**config.mk**
```make
export PLATFORM = asap7
export DESIGN_NAME = pattern_seq
export DESIGN_NICKNAME = d
export VERILOG_FILES = /design/src/rtl/pattern_seq.sv
export SDC_FILE = /design/constraint.sdc
export NUM_CORES = 1
export LEC_CHECK = 0
export ABC_AREA = 1
export BUFFER_PORTS_ARGS = -buffer_cell BUFx3_ASAP7_75t_R
export CORE_ASPECT_RATIO = 0.5
export CORE_UTILIZATION = 34
export CORNER = BC
export CTS_CLUSTER_SIZE = 16
export DETAILED_ROUTE_END_ITERATION = 16
export PLACE_DENSITY_LB_ADDON = 0.15
export SLEW_MARGIN = 10
export SYNTH_ARGS = -nofsm -noshare
export SYNTH_HDL_FRONTEND = slang
export SYNTH_SLANG_ARGS = --single-unit
```
**constraint.sdc**
```tcl
# times in ps, capacitances in fF
create_clock -name clk50mhz -period 850 [get_ports clk50mhz]
set_input_delay 170 -clock clk50mhz [delete_from_list [all_inputs] [get_ports clk50mhz]]
set_output_delay 170 -clock clk50mhz [all_outputs]
set_load 0.5 [all_outputs]
```
**src/rtl/pattern_seq.sv**
```systemverilog
`timescale 1ns/1ps
// pattern_seq: 16-step, three-channel note sequencer.
//
// A 16 x 3*(NOTE_W+1) pattern memory holds one entry per step:
// {en3, note3, en2, note2, en1, note1}, MSB first. While running, a new step
// is applied every STEP_TICKS clocks and the sequence wraps after loop_last.
//
// Ports
//   clk50mhz     in   system clock, rising edge
//   rst          in   synchronous active-high reset (clears state and memory)
//   play         in   level: 1 = run, 0 = pause / idle
//   restart      in   one-cycle pulse: return to step 0
//   loop_last    in   [3:0] last step index before wrapping to 0
//   wr_en        in   pattern write strobe
//   wr_addr      in   [3:0] step entry to write
//   wr_data      in   step entry {en3, note3, en2, note2, en1, note1}
//   note_ch1..3  out  [NOTE_W-1:0] registered notes (square 1, square 2, triangle)
//   en_ch1..3    out  registered channel enables
//   step         out  [3:0] index of the step currently applied
//   step_strobe  out  one-cycle pulse when a step is applied
//   beat_led     out  toggles on every step apply
module pattern_seq #(
    parameter int STEP_TICKS = 6000000,
    parameter int NOTE_W     = 6
) (
    input  logic                      clk50mhz,
    input  logic                      rst,
    input  logic                      play,
    input  logic                      restart,
    input  logic [3:0]                loop_last,
    input  logic                      wr_en,
    input  logic [3:0]                wr_addr,
    input  logic [3*(NOTE_W+1)-1:0]   wr_data,
    output logic [NOTE_W-1:0]         note_ch1,
    output logic [NOTE_W-1:0]         note_ch2,
    output logic [NOTE_W-1:0]         note_ch3,
    output logic                      en_ch1,
    output logic                      en_ch2,
    output logic                      en_ch3,
    output logic [3:0]                step,
    output logic                      step_strobe,
    output logic                      beat_led
);

    localparam int ENTRY_W = 3 * (NOTE_W + 1);
    localparam int TICK_W  = $clog2(STEP_TICKS);
    localparam logic [TICK_W-1:0] TICK_LAST = TICK_W'(STEP_TICKS - 1);

    localparam logic [1:0] IDLE  = 2'd0;
    localparam logic [1:0] RUN   = 2'd1;
    localparam logic [1:0] PAUSE = 2'd2;

    logic [ENTRY_W-1:0] mem [16];
    logic [1:0]         state, state_nxt;
    logic [TICK_W-1:0]  tick, tick_nxt;

    logic               load;        // apply step load_idx on this edge
    logic [3:0]         load_idx;
    logic               en_restore;  // resume from pause: enables from current entry
    logic               en_clear;    // force all enables low
    logic               step_clr;    // restart into idle: step back to 0
    logic [3:0]         rd_idx;
    logic [ENTRY_W-1:0] entry;

    function automatic logic [NOTE_W-1:0] note_of(input logic [ENTRY_W-1:0] e, input int ch);
        return e[ch*(NOTE_W+1) +: NOTE_W];
    endfunction

    function automatic logic en_of(input logic [ENTRY_W-1:0] e, input int ch);
        return e[ch*(NOTE_W+1) + NOTE_W];
    endfunction

    // A zero note means "keep sounding the previous note".
    function automatic logic [NOTE_W-1:0] next_note(input logic [NOTE_W-1:0] cur,
                                                    input logic [NOTE_W-1:0] nw);
        return (nw != '0) ? nw : cur;
    endfunction

    // Asynchronous read: a write landing on the same edge as a load is not
    // seen until the next visit to that step.
    assign rd_idx = load ? load_idx : step;
    assign entry  = mem[rd_idx];

    always_comb begin
        state_nxt  = state;
        tick_nxt   = tick;
        load       = 1'b0;
        load_idx   = 4'd0;
        en_restore = 1'b0;
        en_clear   = 1'b0;
        step_clr   = 1'b0;
        if (restart) begin
            tick_nxt = '0;
            if (play) begin
                state_nxt = RUN;
                load      = 1'b1;
            end else begin
                state_nxt = IDLE;
                en_clear  = 1'b1;
                step_clr  = 1'b1;
            end
        end else begin
            case (state)
                IDLE: begin
                    if (play) begin
                        state_nxt = RUN;
                        tick_nxt  = '0;
                        load      = 1'b1;
                    end else begin
                        en_clear = 1'b1;
                    end
                end
                RUN: begin
                    if (!play) begin
                        state_nxt = PAUSE;
                        en_clear  = 1'b1;
                    end else if (tick == TICK_LAST) begin
                        tick_nxt = '0;
                        load     = 1'b1;
                        // >= so a loop_last lowered below the current step
                        // wraps at the very next boundary.
                        load_idx = (step >= loop_last) ? 4'd0 : step + 4'd1;
                    end else begin
                        tick_nxt = tick + TICK_W'(1);
                    end
                end
                PAUSE: begin
                    if (play) begin
                        state_nxt  = RUN;
                        en_restore = 1'b1;
                    end else begin
                        en_clear = 1'b1;
                    end
                end
                default: begin
                    state_nxt = IDLE;
                    en_clear  = 1'b1;
                end
            endcase
        end
    end

    always_ff @(posedge clk50mhz) begin
        if (rst) begin
            state       <= IDLE;
            tick        <= '0;
            step        <= 4'd0;
            note_ch1    <= '0;
            note_ch2    <= '0;
            note_ch3    <= '0;
            en_ch1      <= 1'b0;
            en_ch2      <= 1'b0;
            en_ch3      <= 1'b0;
            step_strobe <= 1'b0;
            beat_led    <= 1'b0;
            for (int i = 0; i < 16; i++) begin
                mem[i] <= '0;
            end
        end else begin
            state       <= state_nxt;
            tick        <= tick_nxt;
            step_strobe <= load;
            if (wr_en) begin
                mem[wr_addr] <= wr_data;
            end
            if (load) begin
                step     <= load_idx;
                beat_led <= ~beat_led;
                note_ch1 <= next_note(note_ch1, note_of(entry, 0));
                note_ch2 <= next_note(note_ch2, note_of(entry, 1));
                note_ch3 <= next_note(note_ch3, note_of(entry, 2));
                en_ch1   <= en_of(entry, 0);
                en_ch2   <= en_of(entry, 1);
                en_ch3   <= en_of(entry, 2);
            end else if (en_restore) begin
                en_ch1 <= en_of(entry, 0);
                en_ch2 <= en_of(entry, 1);
                en_ch3 <= en_of(entry, 2);
            end else if (en_clear) begin
                en_ch1 <= 1'b0;
                en_ch2 <= 1'b0;
                en_ch3 <= 1'b0;
            end
            if (step_clr) begin
                step <= 4'd0;
            end
        end
    end

endmodule
```
# After elaboration in Yosys (flattened, before gate mapping)
# Memory sizes are Yosys's and may differ from the RTL's.
# Index checks and enable logic that the tools add are counted.
# op_classes
add_sub_neg	2
order_cmp	1
n_eq_ne	7
mux	41
n_bitwise	1
reduce_logical	16
# ops
operator	count
2-to-1 mux 23 bit	3
case mux 23 bit (2 select lines)	1
2-to-1 mux 4 bit	7
2-to-1 mux 1 bit	24
adder 23 x 1 -> 23 bit, second input constant	1
equality test 23 bit, second input constant	1
2-to-1 mux 21 bit	1
OR reduction 21 bit	1
nonzero test 6 bit	3
AND reduction 2 bit	4
2-to-1 mux 2 bit	3
OR reduction 2 bit	3
adder 4 x 1 -> 4 bit, second input constant	1
greater-or-equal comparator 4 bit	1
inequality test 2 bit, second input constant	2
case mux 2 bit (2 select lines)	1
inequality test 3 x 1 -> 1 bit, second input constant	1
inequality test 3 bit, second input constant	1
AND reduction 3 bit	1
nonzero test 3 bit	1
OR reduction 3 bit	1
equality test 2 x 1 -> 1 bit, second input constant	1
equality test 2 bit, second input constant	1
zero test 2 bit	1
3 further kinds	3
# word_totals
ff_bits	52
ramBits	336
elab_cells	80
memories	1
# memory_table
memory	depth	word_bits	read_ports	rd_ports_with_merged_regs	wr	line_no	rtl
mem	16	21	1	0	16	53	logic [ENTRY_W-1:0] mem [16];

# Longest topological paths before layout
# An unclocked memory read counts as a cell.
# logic_depth
word_depth	10
mapped_depth	20

# Worst setup path before layout
# No wires, ideal clock.
# synth_timing
path_kind	input port to flip-flop
startpoint	input port play
endpoint	register note_ch2[2]
arrival_time_ps	430.9
t_required_ps	834.8
slack_ps	403.9
cell_stages	16
path_buffers	2
path_cell_list	AND2x2 AO22x1 INVx1 OAI21x1 BUFx6f AO21x1 NAND3x2 INVx4 BUFx4f AO21x1 AOI21x1 NOR2x1 NAND2x1 OAI21x1 AND2x2 NOR2x2
# synth_between
elab_chain_cells	7
elab_cells_between_ends	11
# synth_lines
element	line_no	rtl
from (decl)	28	input logic play,
2-to-1 mux 1 bit (tied with other cells)	114	if (!play) begin
case mux 1 bit (2 select lines) / 2-to-1 mux 4 bit (equally long branches)	103	case (state)
2-to-1 mux 1 bit / 2-to-1 mux 4 bit (equally long branches)	92	if (restart) begin
2-to-1 mux 4 bit	--	
memory (16 x 21 bit)	--	
nonzero test 6 bit	76	return (nw != '0) ? nw : cur;
AND reduction 2 bit (no line)	--	
to (signal assigned)	170	note_ch2 <= next_note(note_ch2, note_of(entry, 1));
to (decl)	35	output logic [NOTE_W-1:0] note_ch2,
# Several ways; a longest one is shown, not always the timed one.
# A chain may end at the register's enable or synchronous reset.

# Worst setup path in the final report
# layout_timing
startpoint	input port play
endpoint	register note_ch1[4]
# layout_between
elab_chain_cells	7
elab_cells_between_ends	11
# layout_lines
element	line_no	rtl
2-to-1 mux 1 bit (tied with other cells)	114	
case mux 1 bit (2 select lines) / 2-to-1 mux 4 bit (equally long branches)	103	
2-to-1 mux 1 bit / 2-to-1 mux 4 bit (equally long branches)	92	
2-to-1 mux 4 bit	--	
memory (16 x 21 bit)	--	
nonzero test 6 bit	76	
AND reduction 2 bit (no line)	--	
to (signal assigned)	169	note_ch1 <= next_note(note_ch1, note_of(entry, 0));
to (decl)	34	output logic [NOTE_W-1:0] note_ch1,
# Several ways; a longest one is shown, not always the timed one.

==> summary.md <==
| Metric | Value |
|---|---|
| Status | complete, no violations |
| NetSw | 0.368 mW |
| Syn. warnings | 1 |
| CTS resizes | 0 |
| Post-CTS Setup Bufs | 0 |
| Fin nets | 2,159 |
| Pre-antenna DRT Iters | 4 |
| Clock Latency Late Sink | 80 ps |
| Clock Skew | 9.38 ps |
| End of the worst hold path | beat_led$_SDFFE_PP0P_ |
| Setup Crit Path Kind | input port to flip-flop |
| CTS Hold Bufs | 0 |
| Power Dens Cells | 4820 nW/um^2 |
| Reg2Reg Depth | 14 |
| I/O Pins | 61 |
| Synth Register Bits | 388 |
| CTS H-tree depth | 1 |
| F_max | 1.70 GHz |
| Hold Crit Depth | 1 |
| Flip-flop and latch area | 113 sq um |
| Flop2flop setup slack | 316 ps |
| Vias in the first global route | 17,517 |
| Largest net degree at the start of global routing | 85 |
| CP max-delay cell | INVx4 |
| Gate power share | 0.091 |
| Die footprint | 955 sq um |
| Yosys top cell by area | DFFHQNx1 |
| Area of the multi-input gates | 134 sq um |
| FILL cells | 3,874 |
| Placed Cells | 2,281 |
| Simple-Gate Fraction of Synth Area | 0.0916 |
| RSZ-0062 raised after global routing | no |
| Fin cells | 2,313 |
| Gpl congestion | 0.558 |
| Final setup violation count | 0 |
| Clk sinks | 388 |
| M4 routed WL | 668 microns |
| CTS Root Cell | BUFx8 |
| Vias per inst | 9.01 |
| Vias | 20,841 |
| Internal power | 1.03 mW |
| R2R Path End | note_ch2[2]$_SDFFE_PP0P_ |
| Cell count after synthesis | 2,218 |
| P_leak | 176 nW |
| M3 WL post-DR | 3680 microns |
| Post-synth top area share | 0.401 |
| Worst EP arrival | 652 ps |
| Detailed Place HPWL | 4900 microns |
| # diodes | 0 |
| Synth cell types | 33 |
| CP cell instances | BUFx3 > AND2x2 > AO22x1 > INVx1 > OAI21x1 > AO21x1 > NAND3x2 > INVx4 > AO21x1 > AOI21x1 > NOR2x1 > NAND2x1 > OAI21x1 > AND2x2 > NOR2x2 |
| Worst hold path type | flip-flop to flip-flop |
| Number of CTS-inserted buffers | 28 |
| Routed wire per std cell | 3.55 microns |
| Largest stage delay on the critical path | 71 ps |
| Maxcap violations | 0 |
| Antenna-violating nets left | 0 |
| Tot GR Track Use | 0.101 |
| Port bufs | 60 |
| Core footprint | 823 sq um |
| Die Width | 42.7 microns |
| First-pass GRT wire length | 11,800 microns |
| Xor and xnor area share after synthesis | 0.00114 |
| Final period utilization | 0.693 |
| Hold path startpoint | beat_led$_SDFFE_PP0P_ |
| Drc violations | 0 |
| Worst setup SP type | input port |
| CP Max Fanout | 45 |
| Largest family of logic cells by synthesized area | compound AO/OA/AOI/OAI gates |
| Area grow syn2layout | 3.14% |
| Initial core utilization | 0.342 |
| Post-synthesis compound-gate area fraction | 0.380 |
| Least-Margin Pin Slew | 205 ps |
| Gr ovfl total | 0 |
| CP required | 913 ps |
| DR iter-0 viols | 398 |
| CTS tree | done |
| Mapped cell area | 282 sq um |
| Tmin final | 589 ps |
| Longest Clk Path Bufs | 3 |
| Total negative slack | 0 ps |
| WL final | 8210 microns |
| Share of cells above drive strength 1 | 0.126 |
| Routed length on M2 | 3720 microns |
| Site Rows | 75 |
| RR Startpoint | state[1]$_SDFFE_PP0P_ |
| Crit end category | flip-flop |
| Syn Area/Cell | 0.127 sq um |
| Final hold vios | 0 |
| Post-synth net total | 2,252 |
| Post-synthesis adder-cell area fraction | 0 |
| Rel. slew slack | 0.358 |
| Flop pwr share | 0.507 |
| Clock-pin slew on the worst setup and hold paths | 12 ps |
| Worst VDD drop | 0.00261 V |
| Net Sw Frac | 0.262 |
| Die Ht | 22.4 microns |
| Clock share of power | 0.402 |
| Synth area leaders | DFFHQNx1, AO32x1, AOI21x1 |
| Final max-slew violation count | 0 |
| Register area share after synthesis | 0.401 |
==> synth_stat cells <==
cell type,count
AND3x1,27
OAI21x1,165
BUFx4f,3
OR2x2,1
AND5x1,2
AND2x2,27
NOR3x1,3
NOR2x2,9
NAND2x2,1
DFFHQNx1,388
AOI211x1,29
AO32x1,336
BUFx3,25
AOI221x1,2
OA211x2,2
NAND2x1,82
INVx2,5
NAND3x2,3
BUFx6f,5
BUFx4,6
AND4x1,3
INVx4,1
AO22x1,1
INVx1,409
BUFx2,183
OA21x2,76
AOI21x1,279
AO21x1,26
AOI22x1,1
NOR2x1,109
NAND3x1,6
XOR2x2,2
BUFx5,1
==> logic make-up after synthesis <==
family	count (synthesis)
xor+xnor	2
flops	388
buf+inv	638
simple gates	273
compound gates	917
==> sequential cells by signal, indices dropped and copies added, names as in the netlist <==
signal / flops
beat_led: 1
en_ch1: 1
en_ch2: 1
en_ch3: 1
mem: 336
note_ch1: 6
note_ch2: 6
note_ch3: 6
state: 2
step: 4
step_strobe: 1
tick: 23
==> worst max-delay path, delay by kind of cell <==
kind                   cells  cell delay (ps)
and+or+nand+nor            6              161
buffers and inverters      3              107
AOI/OAI and AO/OA          6              179
==> per-stage QoR <==
step | area, sq um | hold slack (ps) | setup slack [ps] | total power [mW] | util
6_report | 291 | 42.1 | 261 | 1.40 | 0.353
5_1_grt | 291 | 42.4 | 253 | 1.43 | 0.353
4_1_cts | 290 | 41.9 | 280 | 1.41 | 0.353
3_5_place_dp | 281 | 41.7 | 197 | 0.859 | 0.341
3_3_place_gp | 279 | 42.1 | 201 | 0.855 | 0.338
2_1_floorplan | 282 | 40.9 | 404 | 0.830 | -
==> layout make-up <==
class | count | area share
Multi-Input combinational cell | 1192 | 0.460
Sequential cell | 388 | 0.389
Timing Repair Buffer | 100 | 0.0365
Clock inverter | 2 | 0.00311
Tap cell | 188 | 0.0189
Clock buffer | 28 | 0.0294
Inverter | 415 | 0.0628
==> worst max path at each step <==
stage | slack, ps | endpoint | from
2_1_floorplan | 404 | note_ch2[2]$_SDFFE_PP0P_ | play
3_3_place_gp | 201 | note_ch2[3]$_SDFFE_PP0P_ | play
3_5_place_dp | 197 | note_ch2[3]$_SDFFE_PP0P_ | play
4_1_cts | 280 | note_ch2[3]$_SDFFE_PP0P_ | play
5_1_grt | 253 | note_ch1[4]$_SDFFE_PP0P_ | play
6_report | 261 | note_ch1[4]$_SDFFE_PP0P_ | play
==> placed cells by master (no fill, tap or decap), types with 25 or more instances in the layout <==
cell type,synthesis,final
INVx1,409,409
DFFHQNx1,388,388
AO32x1,336,336
AOI21x1,279,279
OAI21x1,165,165
NOR2x1,109,107
NAND2x1,82,81
OA21x2,76,76
BUFx3,25,75
AOI211x1,29,29
AND2x2,27,27
AO21x1,26,25
BUFx16f,0,25
==> per-layer routing <==
metal,part of all wire,track usage
M2,0.45,0.272
M3,0.45,0.189
M4,0.081,0.0221
M5,0.017,0.0109
M6,0,0
M7,0,0
==> power by group through the flow <==
stage | logic (mW) | registers, mW | clock network [mW]
floorplan | 0.0986 | 0.731 | 0
global placement | 0.122 | 0.732 | 0
detailed placement | 0.127 | 0.732 | 0
CTS | 0.127 | 0.711 | 0.568
global route | 0.133 | 0.710 | 0.591
finish | 0.128 | 0.710 | 0.563
(Power assumes the default switching activity.)
